===== src/rtl/mem_stage_memwb.sv =====
// MEM stage of the 16-bit pipeline: branch resolution, handshaked data-memory access
// with a watchdog, and the MEM/WB pipeline register feeding write-back.
module mem_stage_memwb #(
  parameter int DATA_W  = 16,
  parameter int REG_W   = 3,
  parameter int TIMEOUT = 15
) (
  input  logic              Clk,
  input  logic              Rst_n,
  input  logic              ValidIn,
  input  logic              ZeroIn,
  input  logic [1:0]        WBIn,
  input  logic [2:0]        MIn,
  input  logic [DATA_W-1:0] PcAddIn,
  input  logic [DATA_W-1:0] AluOutIn,
  input  logic [DATA_W-1:0] ReadData2In,
  input  logic [REG_W-1:0]  TRegIn,
  output logic              PCSrc,
  output logic [DATA_W-1:0] BranchTarget,
  output logic              Stall,
  output logic              MemReq,
  output logic              MemWe,
  output logic [DATA_W-1:0] MemAddr,
  output logic [DATA_W-1:0] MemWData,
  input  logic              MemReady,
  input  logic [DATA_W-1:0] MemRData,
  output logic              MemErr,
  output logic              ValidOut,
  output logic [1:0]        WBOut,
  output logic [DATA_W-1:0] ReadDataOut,
  output logic [DATA_W-1:0] AluOutOut,
  output logic [REG_W-1:0]  TRegOut
);

  localparam int CNT_W = (TIMEOUT > 1) ? $clog2(TIMEOUT + 1) : 1;

  typedef enum logic {IDLE, ACCESS} state_t;

  state_t              stateQ, stateD;
  logic [CNT_W-1:0]    countQ, countD;
  logic                memReqQ, memReqD;
  logic                memWeQ, memWeD;
  logic [DATA_W-1:0]   memAddrQ, memAddrD;
  logic [DATA_W-1:0]   memWDataQ, memWDataD;
  logic                memErrQ, memErrD;
  logic                validQ, validD;
  logic [1:0]          wbQ, wbD;
  logic [DATA_W-1:0]   readDataQ, readDataD;
  logic [DATA_W-1:0]   aluQ, aluD;
  logic [REG_W-1:0]    tRegQ, tRegD;

  logic memOp;
  logic countLast;

  assign memOp        = ValidIn & (MIn[1] | MIn[0]);
  assign countLast    = (countQ == CNT_W'(TIMEOUT - 1));
  assign PCSrc        = ValidIn & MIn[2] & ZeroIn;
  assign BranchTarget = PcAddIn;

  // An aborting access releases the pipeline in the same cycle it gives up.
  always_comb begin
    Stall = 1'b0;
    if (stateQ == IDLE) begin
      Stall = memOp;
    end else begin
      Stall = ~MemReady & ~countLast;
    end
  end

  always_comb begin
    stateD    = stateQ;
    countD    = countQ;
    memReqD   = memReqQ;
    memWeD    = memWeQ;
    memAddrD  = memAddrQ;
    memWDataD = memWDataQ;
    memErrD   = memErrQ;
    validD    = 1'b0;
    wbD       = 2'b00;
    readDataD = '0;
    aluD      = AluOutIn;
    tRegD     = TRegIn;
    case (stateQ)
      IDLE: begin
        if (memOp) begin
          stateD    = ACCESS;
          memReqD   = 1'b1;
          memWeD    = MIn[0];
          memAddrD  = AluOutIn;
          memWDataD = ReadData2In;
          countD    = '0;
        end else begin
          validD = ValidIn;
          wbD    = ValidIn ? WBIn : 2'b00;
        end
      end
      ACCESS: begin
        if (MemReady) begin
          validD    = 1'b1;
          wbD       = WBIn;
          readDataD = memWeQ ? '0 : MemRData;
          memReqD   = 1'b0;
          stateD    = IDLE;
        end else if (countLast) begin
          // Watchdog abort: the instruction retires but must not write back.
          memErrD = 1'b1;
          memReqD = 1'b0;
          validD  = 1'b1;
          stateD  = IDLE;
        end else if (countQ != '1) begin
          countD = countQ + CNT_W'(1);
        end
      end
      default: stateD = IDLE;
    endcase
  end

  always_ff @(posedge Clk or negedge Rst_n) begin
    if (!Rst_n) begin
      stateQ    <= IDLE;
      countQ    <= '0;
      memReqQ   <= 1'b0;
      memWeQ    <= 1'b0;
      memAddrQ  <= '0;
      memWDataQ <= '0;
      memErrQ   <= 1'b0;
      validQ    <= 1'b0;
      wbQ       <= 2'b00;
      readDataQ <= '0;
      aluQ      <= '0;
      tRegQ     <= '0;
    end else begin
      stateQ    <= stateD;
      countQ    <= countD;
      memReqQ   <= memReqD;
      memWeQ    <= memWeD;
      memAddrQ  <= memAddrD;
      memWDataQ <= memWDataD;
      memErrQ   <= memErrD;
      validQ    <= validD;
      wbQ       <= wbD;
      readDataQ <= readDataD;
      aluQ      <= aluD;
      tRegQ     <= tRegD;
    end
  end

  assign MemReq      = memReqQ;
  assign MemWe       = memWeQ;
  assign MemAddr     = memAddrQ;
  assign MemWData    = memWDataQ;
  assign MemErr      = memErrQ;
  assign ValidOut    = validQ;
  assign WBOut       = wbQ;
  assign ReadDataOut = readDataQ;
  assign AluOutOut   = aluQ;
  assign TRegOut     = tRegQ;

endmodule


===== config.mk =====
export PLATFORM = ihp-sg13g2
export DESIGN_NAME = mem_stage_memwb
export DESIGN_NICKNAME = d
export VERILOG_FILES = /design/src/rtl/mem_stage_memwb.sv
export SDC_FILE = /design/constraint.sdc
export NUM_CORES = 1
export LEC_CHECK = 0
export ABC_AREA = 0
export BUFFER_PORTS_ARGS = -buffer_cell sg13g2_buf_2
export CORE_ASPECT_RATIO = 2
export CORE_MARGIN = 17
export CORE_UTILIZATION = 49
export DETAILED_ROUTE_END_ITERATION = 10
export HOLD_SLACK_MARGIN = 0.06
export PLACE_DENSITY = 0.87
export SLEW_MARGIN = 20
export SYNTH_ARGS = -nofsm -noshare
export SYNTH_HDL_FRONTEND = slang
export SYNTH_SLANG_ARGS = --single-unit

===== constraint.sdc =====
create_clock -name Clk -period 2 [get_ports Clk]
set_clock_uncertainty 0.15 [all_clocks]
set_input_delay 0.1 -clock Clk [delete_from_list [all_inputs] [get_ports Clk]]
set_output_delay 0.1 -clock Clk [all_outputs]
set_load 0.01 [all_outputs]

===== ihp-sg13g2_excerpts/config.mk =====
# Some lines of ihp-sg13g2/config.mk
# A value set with ?= is a default, which the design's own settings replace.
export DONT_USE_CELLS += \
sg13g2_lgcp_1 \
sg13g2_sighold \
sg13g2_slgcp_1 \
sg13g2_dfrbp_2
export CORE_MARGIN ?= 17.5
export PLACE_DENSITY ?= 0.65
export MIN_ROUTING_LAYER    ?= Metal2
export MAX_ROUTING_LAYER    ?= Metal5

===== ihp-sg13g2_excerpts/tech.lef =====
# Some lines of ihp-sg13g2/lef/sg13g2_tech.lef
LAYER Metal2
  TYPE ROUTING ;
  DIRECTION VERTICAL ;
  PITCH 0.48 ;
  WIDTH 0.20 ;
END Metal2
LAYER Metal3
  TYPE ROUTING ;
  DIRECTION HORIZONTAL ;
  PITCH 0.42 ;
  WIDTH 0.20 ;
END Metal3
LAYER Metal4
  TYPE ROUTING ;
  DIRECTION VERTICAL ;
  PITCH 0.48 ;
  WIDTH 0.20 ;
END Metal4
LAYER Metal5
  TYPE ROUTING ;
  DIRECTION HORIZONTAL ;
  PITCH 0.42 ;
  WIDTH 0.20 ;
END Metal5
# Some lines of ihp-sg13g2/lef/sg13g2_stdcell.lef
SITE CoreSite
  CLASS CORE ;
  SIZE 0.48 BY 3.78 ;
END CoreSite

===== ihp-sg13g2_excerpts/setRC.tcl =====
# Some lines of ihp-sg13g2/setRC.tcl
# Resistance in kohm and capacitance in pF, per um of wire. Final timing uses extracted values instead.
set_layer_rc -layer Metal2 -resistance 2.53519E-03 -capacitance 1.69121E-04
set_layer_rc -layer Metal3 -resistance 1.54329E-03 -capacitance 1.82832E-04
set_layer_rc -layer Metal4 -resistance 6.31424E-04 -capacitance 1.66454E-04
set_layer_rc -layer Metal5 -resistance 6.84051E-04 -capacitance 8.57431E-05
set_wire_rc -signal -resistance 2.07259E-03 -capacitance 1.73072E-04
set_wire_rc -clock -resistance 2.48603E-03 -capacitance 1.44812E-04

===== ihp-sg13g2_excerpts/cells.lib =====
/* An excerpt, not the whole library; the values are those that the flow read. Cells: for some kinds
   of gate, the type with the most instances after synthesis of the first run. It also covers part
   of the worst setup path after synthesis of the first run. Delay tables are given for some arcs of
   that path, cut to the rows and columns near its slews and loads. Where several tables fit an
   arc's edges, the slowest sets its delay; tables that set no delay on this path are left out. The
   other tables are samples, cut to their first index points. Other cells, attributes and tables are
   omitted. */
/* ihp-sg13g2/lib/sg13g2_stdcell_typ_1p20V_25C.lib */
library (sg13g2_stdcell_typ_1p20V_25C) {
  delay_model : table_lookup;
  capacitive_load_unit (1,pf);
  leakage_power_unit : "1pW";
  time_unit : "1ns";
  voltage_unit : "1V";
  nom_temperature : 25;
  nom_voltage : 1.2;
  operating_conditions (sg13g2_stdcell_typ_1p20V_25C) {
    process : 1;
    temperature : 25;
    voltage : 1.2;
  }
  lu_table_template (TIMING_DELAY_7x7ds1) {
    variable_1 : input_net_transition;
    variable_2 : total_output_net_capacitance;
  }
  power_lut_template (passive_POWER_7x1ds1) {
    variable_1 : input_transition_time;
  }
  cell (sg13g2_and2_1) {
    area : 9.072;
    cell_leakage_power : 137.61;
    pin (X) {
      direction : "output";
      function : "(A*B)";
    }
    pin (A) {
      direction : "input";
      capacitance : 0.00254256;
      rise_capacitance : 0.00254437;
      fall_capacitance : 0.00254074;
    }
    pin (B) {
      direction : "input";
      capacitance : 0.00253612;
      rise_capacitance : 0.0025895;
      fall_capacitance : 0.00248274;
    }
  }
  cell (sg13g2_buf_1) {
    area : 7.2576;
    cell_leakage_power : 110.317;
    pin (X) {
      direction : "output";
      function : "A";
    }
    pin (A) {
      direction : "input";
      capacitance : 0.00226339;
      rise_capacitance : 0.00229273;
      fall_capacitance : 0.00223405;
    }
  }
  cell (sg13g2_buf_8) {
    area : 23.5872;
    pin (X) {
      direction : "output";
      function : "A";
      timing () {
        related_pin : "A";
        timing_sense : positive_unate;
        timing_type : combinational;
        cell_rise (TIMING_DELAY_7x7ds1) {
          index_1 ("0.0966, 0.174");
          index_2 ("0.001, 0.1872");
          values ( \
            "0.0936785, 0.167695", \
            "0.118276, 0.194256" \
          );
        }
      }
    }
    pin (A) {
      direction : "input";
      capacitance : 0.00856578;
      rise_capacitance : 0.00870885;
      fall_capacitance : 0.00842272;
    }
  }
  cell (sg13g2_dfrbpq_1) {
    area : 48.9888;
    cell_leakage_power : 510.516;
    pin (Q) {
      direction : "output";
      function : "IQ";
      timing () {
        related_pin : "CLK";
        timing_sense : non_unate;
        timing_type : rising_edge;
        cell_fall (TIMING_DELAY_7x7ds1) {
          index_1 ("0.0186, 0.0966");
          index_2 ("0.001, 0.0234, 0.039");
          values ( \
            "0.154285, 0.209118, 0.243731", \
            "0.191894, 0.246853, 0.281603" \
          );
        }
      }
    }
    pin (CLK) {
      direction : "input";
      capacitance : 0.00276968;
      rise_capacitance : 0.00296935;
      fall_capacitance : 0.00253673;
      internal_power () {
        rise_power (passive_POWER_7x1ds1) {
          index_1 ("0.0186, 0.0966");
          values ( \
            "0.0110468, 0.0106605" \
          );
        }
      }
    }
    pin (D) {
      direction : "input";
      capacitance : 0.00141962;
      rise_capacitance : 0.00140953;
      fall_capacitance : 0.00142972;
    }
    pin (RESET_B) {
      direction : "input";
      capacitance : 0.00508666;
      rise_capacitance : 0.00509659;
      fall_capacitance : 0.00507838;
    }
    ff (IQ,IQN) {
      clear : "RESET_B'";
      clocked_on : "CLK";
      next_state : "D";
    }
  }
  cell (sg13g2_mux2_1) {
    area : 18.144;
    cell_leakage_power : 246.339;
    pin (X) {
      direction : "output";
      function : "(!S*A0)+(S*A1)";
      timing () {
        related_pin : "S";
        timing_sense : negative_unate;
        timing_type : combinational;
        when : "(A0 * !A1)";
        cell_fall (TIMING_DELAY_7x7ds1) {
          index_1 ("0.0186, 0.0966, 0.174");
          index_2 ("0.001, 0.0234");
          values ( \
            "0.138607, 0.204684", \
            "0.171992, 0.237997", \
            "0.193266, 0.259153" \
          );
        }
      }
    }
    pin (A0) {
      direction : "input";
      capacitance : 0.00278055;
      rise_capacitance : 0.00282301;
      fall_capacitance : 0.00273808;
    }
    pin (A1) {
      direction : "input";
      capacitance : 0.00288461;
      rise_capacitance : 0.0029269;
      fall_capacitance : 0.00284232;
    }
    pin (S) {
      direction : "input";
      capacitance : 0.00505031;
      rise_capacitance : 0.00509659;
      fall_capacitance : 0.00500403;
    }
  }
  cell (sg13g2_nand2b_2) {
    area : 14.5152;
    pin (Y) {
      direction : "output";
      function : "!(!A_N*B)";
      timing () {
        related_pin : "A_N";
        timing_sense : positive_unate;
        timing_type : combinational;
        cell_fall (TIMING_DELAY_7x7ds1) {
          index_1 ("0.0186, 0.0966");
          index_2 ("0.001, 0.0468, 0.078");
          values ( \
            "0.0842136, 0.188233, 0.254974", \
            "0.122387, 0.226631, 0.293458" \
          );
        }
      }
    }
    pin (A_N) {
      direction : "input";
      capacitance : 0.00219968;
      rise_capacitance : 0.00223209;
      fall_capacitance : 0.00216728;
    }
    pin (B) {
      direction : "input";
      capacitance : 0.00561566;
      rise_capacitance : 0.00570838;
      fall_capacitance : 0.00552294;
    }
  }
  cell (sg13g2_nor2_2) {
    area : 10.8864;
    pin (Y) {
      direction : "output";
      function : "!(A+B)";
      timing () {
        related_pin : "B";
        timing_sense : negative_unate;
        timing_type : combinational;
        cell_rise (TIMING_DELAY_7x7ds1) {
          index_1 ("0.0186, 0.0966");
          index_2 ("0.0234, 0.039");
          values ( \
            "0.0993172, 0.144975", \
            "0.133242, 0.179925" \
          );
        }
      }
    }
    pin (A) {
      direction : "input";
      capacitance : 0.00580332;
      rise_capacitance : 0.0057576;
      fall_capacitance : 0.00584904;
    }
    pin (B) {
      direction : "input";
      capacitance : 0.00560432;
      rise_capacitance : 0.00575112;
      fall_capacitance : 0.00545751;
    }
  }
}

# Cells and area after synthesis of the first run, for the excerpt's cell types
[synth_cell_usage]
columns = ["cell_type", "count", "total_area_um2"]
rows = [
  ["dfrbpq_1", 78, 3821.1],
  ["mux2_1", 32, 580.6],
  ["and2_1", 20, 181.4],
  ["buf_1", 17, 123.4],
  ["buf_8", 3, 70.8],
  ["nor2_2", 2, 21.8],
  ["nand2b_2", 1, 14.5],
  ["types not in the excerpt (18)", 42, 386.4],
  ["total", 195, 5200.0],
]

# Slew, load and delay along the worst setup path after synthesis of the first run
# Ideal clock, no wire load.
[synth_path_start]
kind = "register to register"
launch_clk_at_ns = 0.0000
[synth_arcs]
columns = ["cell_type", "pins", "edges", "in_slew_ns", "fanout", "output_load_pF", "cell_delay_ns"]
rows = [
  ["dfrbpq_1", "CLK to Q", "rise to fall", 0.0000, 4, 0.0104, 0.1684],
  ["nand2b_2", "A_N to Y", "fall to fall", 0.0416, 4, 0.0146, 0.1264],
  ["nor2_2", "B to Y", "fall to rise", 0.0584, 5, 0.0363, 0.1549],
  ["buf_8", "A to X", "rise to rise", 0.1671, 10, 0.0510, 0.1364],
  ["mux2_1", "S to X", "rise to fall", 0.0446, 1, 0.0014, 0.1510],
]
[synth_path_end]
arrival_time_ns = 0.7372
t_required_ns = 1.7282
setup_slack_ns = 0.9910

==> impl_metrics.yaml, run 1 <==
critical_path:
  rrSetupSlack_ns: 0.56
  path_cells: "nand2b_2 -> nor2_2 -> buf_2 -> buf_1 -> mux2_1"
  critPathLaunchType: "flip-flop"
  rr_worst_depth: 5
  arrival_ns: 1.45
  crit_type: "reg2reg"
  path_max_fanout: 7
  worst_setup_path_end_kind: "flip-flop"
  required_ns: 2.02
  cp_slowest_cell: "mux2_1"
  crit_path_max_incr_delay_ns: 0.22
  reg2reg_to: "MemAddr[12]$_DFFE_PN0P_"
  rr_startpoint: "stateQ$_DFF_PN0_"
floorplan:
  die-area_um2: 19200
  core_um2: 10410
  initial_core_util: 0.4995
  rows: 38
  tapCellCount: 0
  die_y_um: 179.7
  die_x_um: 106.8
  ios: 168
grt:
  grt_max_degree: 17
  grt_pass1_wl_um: 21610
  antenna_found_initial: 0
  grt.overflow.total: 0
  track_usage: 0.1118
  grt_pass1_vias: 2544
place:
  dp_hpwl_um: 8966
  port-buffer-count: 135
  pre_cts_ws_ns: 0.6269
  routabilityCongestion: 0.4774
worst_hold_path:
  hp-start: "AluOutIn[6]"
  hold-path-endpoint: "AluOutOut[6]$_DFF_PN0_"
  min_path_type: "in2reg"
  hold_depth: 2
detailed_routing:
  dr_total_vias: 2485
  wire_per_inst_um: 35.31
  firstDrtPassIters: 4
  metal2_length_um: 9687
  drcViolationCount: 0
  route.metal3.wl_um: 4973
  routed_via_density: 5.793
  drt_wl_total_um: 15150
  first_iter_violations: 116
  metal4_length_um: 486
  antenna_left: 0
sta:
  fin_ws_ns: 0.5639
  setup_viol: 0
  rsz0062_at_grt: "no"
  drv_fanout: 1
  tns_ns: 0
  worstMarginPinSlew_ns: 0.2381
  fin_crit_ns: 1.436
  hold_viol: 0
  slew_violations: 0
  slew_headroom: 0.9050
  timing.final.crit_share: 0.7181
  fmax_mhz: 696.3
  hold_slack_ns: 0.1317
finish:
  fillers: 322
  antennaDiodeCount: 0
  layout.nets: 506
  areaGrowthSynthToFinish_pct: 62.42
  utilization: 0.8113
  ff_latch_area_um2: 3821
  drive_gt1_frac: 0.3683
  multi_input_area_um2: 1143
synth:
  ys_types: 25
  syn_inst: 195
  synth_top_flop_cell: "dfrbpq_1"
  syn_area_um2: 5200
  synth-seq-cells: 78
  synthTopCellsByCount: "78 x dfrbpq_1, 32 x mux2_1, 20 x and2_1, 17 x buf_1, 7 x o21ai_1"
  synth_top_cell_by_area: "dfrbpq_1"
  yosysMostFrequentCell: "dfrbpq_1"
  synth_top_area_frac: 0.7348
  synth_area_leaders: "dfrbpq_1 73%, mux2_1 11%, and2_1 3.5%"
  syn_nets: 272
  yosysSeqAreaShare: 0.7348
  syn_avg_cell_area_um2: 26.67
  yosysWarnings: 1
clocking:
  worstSkewPairLatency_ns: 0.29
  cts_buffer_depth: 2
  postCtsSetupBuffers: 0
  cts_buffers: 17
  clkTransAtPathRegs_ns: 0.03
  cts_tree: "built"
  cts-htree-levels: 4
  clockRootBuffer: "buf_8"
  clock-sinks: 78
outcome:
  outcome: "finished with violations"
  failed_checks: "fanout limit"
run:
  cap_violations: 0
pwr:
  power_mw: 4.752
  peakVddDrop_mv: 3.182
  power.density_nw_per_um2: 562.7
  leakage_nw: 225.1
cells in the final DEF (no fill, tap or decap), types with 2 or more instances in the layout:
cell	synthesis	layout
a22oi_1	2	2
a21o_1	2	2
o21ai_1	7	7
buf_16	0	16
nor2_2	2	2
nor2b_1	2	2
inv_1	6	8
nor2_1	6	6
buf_1	17	18
a221oi_1	3	3
nand3_1	2	2
and2_1	20	20
mux2_1	32	32
dlygate4sd3_1	0	80
nand2_1	3	3
buf_2	1	138
dfrbpq_1	78	78
cell families (layout without fill, tap and decap cells):
| kind of cell | count (synthesis) | count (layout) | synth area share |
|---|---|---|---|
| compound gates | 15 | 15 | 0.03139 |
| buf+inv | 27 | 261 | 0.04536 |
| flops | 78 | 78 | 0.7348 |
| mux | 32 | 32 | 0.1117 |
| simple gates | 43 | 43 | 0.07676 |
worst max path at each step:
stage,start,to,slack (ns),cells after the start
floorplan,stateQ$_DFF_PN0_,MemAddr[0]$_DFFE_PN0P_,0.99,4
global placement,stateQ$_DFF_PN0_,MemAddr[10]$_DFFE_PN0P_,0.67,5
detailed placement,stateQ$_DFF_PN0_,MemAddr[13]$_DFFE_PN0P_,0.63,5
CTS,stateQ$_DFF_PN0_,Stall,0.61,5
global route,stateQ$_DFF_PN0_,MemAddr[12]$_DFFE_PN0P_,0.48,5
finish,stateQ$_DFF_PN0_,MemAddr[12]$_DFFE_PN0P_,0.56,5
registers in the layout, indices dropped and copies added, names as in the netlist:
| name | count |
|---|---|
| stateQ | 1 |
| MemReq | 1 |
| MemAddr | 16 |
| ReadDataOut | 16 |
| countQ | 4 |
| MemErr | 1 |
| AluOutOut | 16 |
| MemWData | 16 |
| WBOut | 2 |
| MemWe | 1 |
| TRegOut | 3 |
| ValidOut | 1 |
worst max-delay path, delay by kind of cell, from the launching register on:
| family | cells | cell delay (ns) |
|---|---|---|
| mux | 1 | 0.22 |
| flops | 1 | 0.21 |
| buf+inv | 2 | 0.40 |
| simple gates | 2 | 0.33 |
layout make-up:
cell class | instances | area share
clock buffer | 17 | 0.08872
clock inverter | 2 | 0.001289
inverter | 6 | 0.003867
multi-input combinational | 90 | 0.1353
sequential | 78 | 0.4524
timing repair buffer | 236 | 0.3184
where the power goes:
group | switching [mW] | internal [mW]
clock | 0.510 | 1.20
sequential | 0.0890 | 2.36
combinational | 0.256 | 0.335
total | 0.855 | 3.90
what timing repair did:
item / 4_1_cts / 5_1_grt
gates resized for setup: 0 / 0
endpoints found under the hold margin: 102 / 0
hold buffers: 80 / 0
metrics by stage:
stage          instance area (µm²)  instances
2_1_floorplan                 5200        195
3_3_place_gp                  6379        330
3_5_place_dp                  6379        330
4_1_cts                       8446        429
5_1_grt                       8446        429
6_report                      8446        429
per-layer routing:
metal	share of wire	up-vias	global-route usage
Metal2	0.64	1223	0.3393
Metal3	0.33	84	0.1259
Metal5	0	-	0
Metal4	0.032	0	0.006691
Metal1	-	1178	-
Note: power is estimated with default switching activity, not from simulation.
==> run 2, diff against run 1 <==
ABC_AREA = 1   (was 0)
CORE_UTILIZATION = 46   (was 49)
PLACE_DENSITY = 0.81   (was 0.87)
clock period = 1.4 ns   (was 2 ns; I/O delays follow)
==> run 2 against run 1 <==
Effect of this change:
- the run still ends with fanout limit unresolved
- cell count increased by 3.0%
- register-to-register slack lost 0.50 ns
- combinational power is 46% higher
- die area increased by 7.3%
- global-route usage is 1.5 points lower
- flip-flop and latch count unchanged
- critical path type unchanged
- critical endpoint is now ReadDataOut[3]$_DFF_PN0_
==> impl_metrics.yaml, run 2 <==
sta:
  slew_headroom: 0.9040
  rsz0062_at_grt: "no"
  timing.final.crit_share: 0.9555
  hold_slack_ns: 0.1011
  setup_viol: 0
  fmax_mhz: 747.6
  drv_fanout: 1
  slew_violations: 0
  tns_ns: 0
  worstMarginPinSlew_ns: 0.2408
  fin_crit_ns: 1.338
  hold_viol: 0
clocking:
  clockRootBuffer: "buf_8"
  cts_tree: "built"
  cts_buffers: 17
  cts-htree-levels: 4
  clkTransAtPathRegs_ns: 0.03
  cts_hold_buf: 80
  cts_buffer_depth: 2
  worstSkewPairLatency_ns: 0.29
  cts-resized-gates: 0
  postCtsSetupBuffers: 0
  clock-sinks: 78
floorplan:
  ios: 168
  die-area_um2: 20590
  die_y_um: 186.7
  core_um2: 11180
  initial_core_util: 0.4794
  tapCellCount: 0
  die_x_um: 110.3
  rows: 39
grt:
  grtUsagemetal2: 0.3081
  grt-busiest-layer: "Metal2"
  grt.overflow.total: 0
  use_metal4: 0
  track_usage: 0.09662
  grt_pass1_vias: 2437
  antenna_found_initial: 0
  grt_use_metal3: 0.1073
  grt_max_degree: 17
  grt_pass1_wl_um: 20080
finish:
  layout.nets: 519
  antennaDiodeCount: 0
  drive_gt1_frac: 0.3869
  layout_commonest_cell: "buf_2"
  areaGrowthSynthToFinish_pct: 59.34
  fin_cells: 442
  final_cell_mix: "138 x buf_2, 80 x dlygate4sd3_1, 78 x dfrbpq_1, 29 x mux2_1, 19 x nor2b_1"
worst_hold_path:
  hold_depth: 2
  min_path_type: "in2reg"
place:
  dp.cells: 343
  routabilityCongestion: 0.5131
  dp_hpwl_um: 8804
  port-buffer-count: 135
pwr:
  power.density_nw_per_um2: 797.5
  leakage_nw: 267.6
  swShare: 0.1745
  seqPwrFrac: 0.520
  p_int_mw: 5.622
  pwr-share-clk: 0.353
  p_sw_mw: 1.188
  p_comb_frac: 0.127
  peakVddDrop_mv: 3.638
detailed_routing:
  metal4_length_um: 211
  dr_total_vias: 2322
  metal2_length_um: 9070
  routed_via_density: 5.253
  drt_wl_total_um: 13930
  first_iter_violations: 147
  wire_per_inst_um: 31.52
  route.metal3.wl_um: 4648
  firstDrtPassIters: 4
  drcViolationCount: 0
  antenna_left: 0
critical_path:
  crit_type: "reg2reg"
  path_max_fanout: 6
  rr_worst_depth: 4
  arrival_ns: 1.36
  required_ns: 1.42
  worst_setup_path_end_kind: "flip-flop"
  critPathLaunchType: "flip-flop"
synth:
  syn_avg_cell_area_um2: 25.89
  yosysWarnings: 1
  synth_top_cell_by_area: "dfrbpq_1"
  syn_nets: 284
  yosysSeqAreaShare: 0.7129
  ys_types: 20
  syn_inst: 207
  synth_area_leaders: "dfrbpq_1 71%, mux2_1 9.8%, nor2b_1 3.2%"
  synth_top_flop_cell: "dfrbpq_1"
  synth_top_area_frac: 0.7129
  syn_area_um2: 5360
  yosysMostFrequentCell: "dfrbpq_1"
  synth-seq-cells: 78
  synthTopCellsByCount: "78 x dfrbpq_1, 29 x mux2_1, 19 x nor2b_1, 16 x buf_1, 15 x nand2_1"
outcome:
  failed_checks: "fanout limit"
  outcome: "finished with violations"
run:
  cap_violations: 0
## run 2: cell type report
type / count / area, µm²
sequential: 78 / 3821
fill: 389 / 2640
clock buffer: 17 / 749.3
multi-input combinational: 98 / 1172
clock inverter: 2 / 10.89
inverter: 9 / 61.69
timing repair buffer: 238 / 2725
## run 2: logic make-up after synthesis
kind of cell           after synthesis  share of synthesized area
DFF                                 78                     0.7129
and+or+nand+nor                     62                     0.1005
muxes                               33                     0.1131
buffers and inverters               31                    0.06838
AOI/OAI and AO/OA                    3                   0.005078
## run 2: worst paths after layout
kind,from,to,slack (ns)
hold / removal,AluOutIn[10],AluOutOut[10]$_DFF_PN0_,0.10
max in group asynchronous,Rst_n,MemWData[10]$_DFFE_PN0P_,0.42
setup reg to reg,stateQ$_DFF_PN0_,ReadDataOut[3]$_DFF_PN0_,0.06
hold reg to reg,MemErr$_DFFE_PN0P_,MemErr$_DFFE_PN0P_,0.13
setup / recovery,stateQ$_DFF_PN0_,ReadDataOut[3]$_DFF_PN0_,0.06
min in group asynchronous,Rst_n,MemWData[5]$_DFFE_PN0P_,0.23
## run 2: layer usage
layer	vias up	part of all wire
Metal3	51	0.33
Metal4	0	0.015
Metal2	1072	0.65
Metal1	1199	-
Metal5	-	0
## run 2: power by group through the flow
stage | Clock (mW) | Sequential [mW] | Combinational [mW]
global route | 2.53 | 3.57 | 0.927
global placement | 0 | 3.54 | 0.680
CTS | 2.42 | 3.53 | 0.852
floorplan | 0 | 3.58 | 0.308
finish | 2.41 | 3.54 | 0.864
detailed placement | 0 | 3.55 | 0.697
## run 2: critical path, stage by stage (launching register included)
cell and delay [ns]:
dfrbpq_1 0.27, nand2_1 0.13, or2_1 0.19, nor2b_1 0.10, dlygate4sd3_1 0.38
## run 2: through the flow
step                instance area [µm²]  total power, mW  utilization  worst slack (ns)
finish                             8540            6.811       0.7639           0.06236
global route                       8540            7.029       0.7639           0.02107
detailed placement                 6474            4.250       0.5790            0.2015
floorplan                          5360            3.892            -            0.4268
global placement                   6474            4.222       0.5790            0.2447
CTS                                8540            6.805       0.7639            0.1037
==> run 3, diff against run 2 <==
CORE_UTILIZATION = 40   (was 46)
PLACE_DENSITY = 0.72   (was 0.81)
==> run 3 against run 2 <==
Effect of this change:
- the flow still finishes with violations (fanout limit)
- clock power hardly changed
- first-iteration DRC count shrank 4.1%
- register-to-register slack improved by 0.07 ns
- clock-buffer cell count is the same
- cell count increased by 1.4%
- highest routed layer unchanged
- hold slack got worse by 0.012 ns
- sequential power barely moved
- critical path depth up 2
- combinational power grew 2%
- fmax rose by 4.7%
==> impl_metrics.yaml, run 3 (synthesized netlist as in run 2, its figures left out) <==
outcome:
  outcome: "finished with violations"
  failed_checks: "fanout limit"
floorplan:
  die-area_um2: 22900
  ios: 168
  rows: 42
  die_y_um: 197.7
  die_x_um: 115.9
  initial_core_util: 0.4162
  tapCellCount: 0
  core_um2: 12880
sta:
  rsz0062_at_grt: "no"
  drv_fanout: 1
  setup_viol: 0
  worstMarginPinSlew_ns: 0.2541
  hold_viol: 0
  tns_ns: 0
  timing.final.crit_share: 0.9124
  fmax_mhz: 782.8
  slew_headroom: 0.8987
  fin_ws_ns: 0.1226
  fin_crit_ns: 1.277
  slew_violations: 0
detailed_routing:
  metal4_length_um: 270
  routed_via_density: 5.165
  antenna_left: 0
  dr_total_vias: 2314
  first_iter_violations: 141
  metal2_length_um: 9119
  drcViolationCount: 0
  wire_per_inst_um: 32.62
  top_layer_used: "Metal4"
  route.metal3.wl_um: 5222
  drt_wl_total_um: 14610
  firstDrtPassIters: 4
place:
  pre_cts_ws_ns: 0.1781
  routabilityCongestion: 0.5634
  dp.cells: 340
  dp_hpwl_um: 9048
  port-buffer-count: 135
finish:
  final_cell_mix: "138 x buf_2, 89 x dlygate4sd3_1, 77 x dfrbpq_1, 29 x mux2_1, 19 x nor2b_1"
  layout.nets: 525
  drive_gt1_frac: 0.3817
  areaGrowthSynthToFinish_pct: 61.58
  antennaDiodeCount: 0
  fillers: 544
  layout_commonest_cell: "buf_2"
  fin_cells: 448
  utilization: 0.6724
critical_path:
  worst_setup_path_end_kind: "flip-flop"
  critPathLaunch: "ValidIn"
  crit_end: "MemWData[12]$_DFFE_PN0P_"
  arrival_ns: 1.31
  path_max_fanout: 5
  worst-path-stages: 6
  crit_type: "in2reg"
  critPathLaunchType: "input pin"
  crit_path_max_incr_delay_ns: 0.42
  required_ns: 1.43
  rr_startpoint: "stateQ$_DFF_PN0_"
  cpMostUsedCell: "dlygate4sd3_1"
  reg2reg_to: "MemWData[12]$_DFFE_PN0P_"
  path_cells: "dlygate4sd3_1 -> buf_2 -> nand2_2 -> nor2_2 -> dlygate4sd3_1 -> mux2_1"
  cp_top_family: "buffers and inverters"
  path_buf_inv: 3
  rrSetupSlack_ns: 0.13
  cp_slowest_cell: "dlygate4sd3_1"
  rr_worst_depth: 5
grt:
  grt_pass1_vias: 2387
  grt.overflow.total: 0
  grt_pass1_wl_um: 20020
  track_usage: 0.08521
  grt_max_degree: 17
  antenna_found_initial: 0
clocking:
  cts_tree: "built"
  worstSkewPairLatency_ns: 0.30
  cts_buffer_depth: 2
  clock-sinks: 78
  clkTransAtPathRegs_ns: 0.03
  clockRootBuffer: "buf_8"
  cts-htree-levels: 4
  cts_buffers: 17
pwr:
  leakage_nw: 363.2
  peakVddDrop_mv: 8.273
  power_mw: 6.822
  power.density_nw_per_um2: 787.8
run:
  cap_violations: 0
worst_hold_path:
  min_path_type: "in2reg"
run 3: cell types whose count changed in the layout (fill, tap and decap cells not counted):
cell	change
buf_1	-2
buf_4	-1
dfrbpq_2	+1
dlygate4sd3_1	+9
dfrbpq_1	-1
run 3: stage by stage:
| stage | area [µm²] | hold slack, ns |
|---|---|---|
| global route | 8660 | 0.06338 |
| floorplan | 5360 | -0.04777 |
| CTS | 8462 | 0.06605 |
| detailed placement | 6445 | -0.009960 |
| finish | 8660 | 0.08954 |
| global placement | 6445 | -0.009960 |
run 3: how the worst min path moves through the flow:
stage                                        end  cells past startpoint  slack (ns)        start
after floorplan           AluOutOut[0]$_DFF_PN0_                      0       -0.05  AluOutIn[0]
after global placement           BranchTarget[0]                      0       -0.01   PcAddIn[0]
after detailed placement         BranchTarget[0]                      0       -0.01   PcAddIn[0]
after CTS                   TRegOut[2]$_DFF_PN0_                      2        0.07    TRegIn[2]
after global routing        TRegOut[0]$_DFF_PN0_                      2        0.06    TRegIn[0]
final                       TRegOut[0]$_DFF_PN0_                      2        0.09    TRegIn[0]
run 3: cell type report:
class / instances / area, µm² / area share
flip-flops and latches: 78 / 3823 / 0.4414
repair buffers: 244 / 2843 / 0.3283
multi-input cells: 98 / 1172 / 0.1353
clock buffers: 17 / 749.3 / 0.08653
inverters: 9 / 61.69 / 0.007123
clock inverters: 2 / 10.89 / 0.001257
run 3: timing repair:
action / in CTS / in global routing
hold buffers: 77 / 12
setup endpoints to repair: 0 / 1
setup buffers: 0 / 0
resized for setup: 0 / 1
endpoints found under the hold margin: 116 / 12
run 3: report_power, final:
| group | total, mW | switching (mW) | internal [mW] |
|---|---|---|---|
| clock network | 2.41 | 0.700 | 1.71 |
| logic | 0.877 | 0.364 | 0.513 |
| registers | 3.53 | 0.130 | 3.40 |
run 3: routing by layer:
layer | vias up | track usage
Metal5 | - | 0
Metal4 | 0 | 0.001868
Metal3 | 34 | 0.1051
Metal2 | 1078 | 0.2551
Metal1 | 1202 | -
run 3: worst reg2reg max path, delay by kind of cell (launching register included):
| kind | cells | stage delay, ns |
|---|---|---|
| DFF | 1 | 0.23 |
| muxes | 1 | 0.16 |
| buffers and inverters | 2 | 0.46 |
| and+or+nand+nor | 2 | 0.15 |
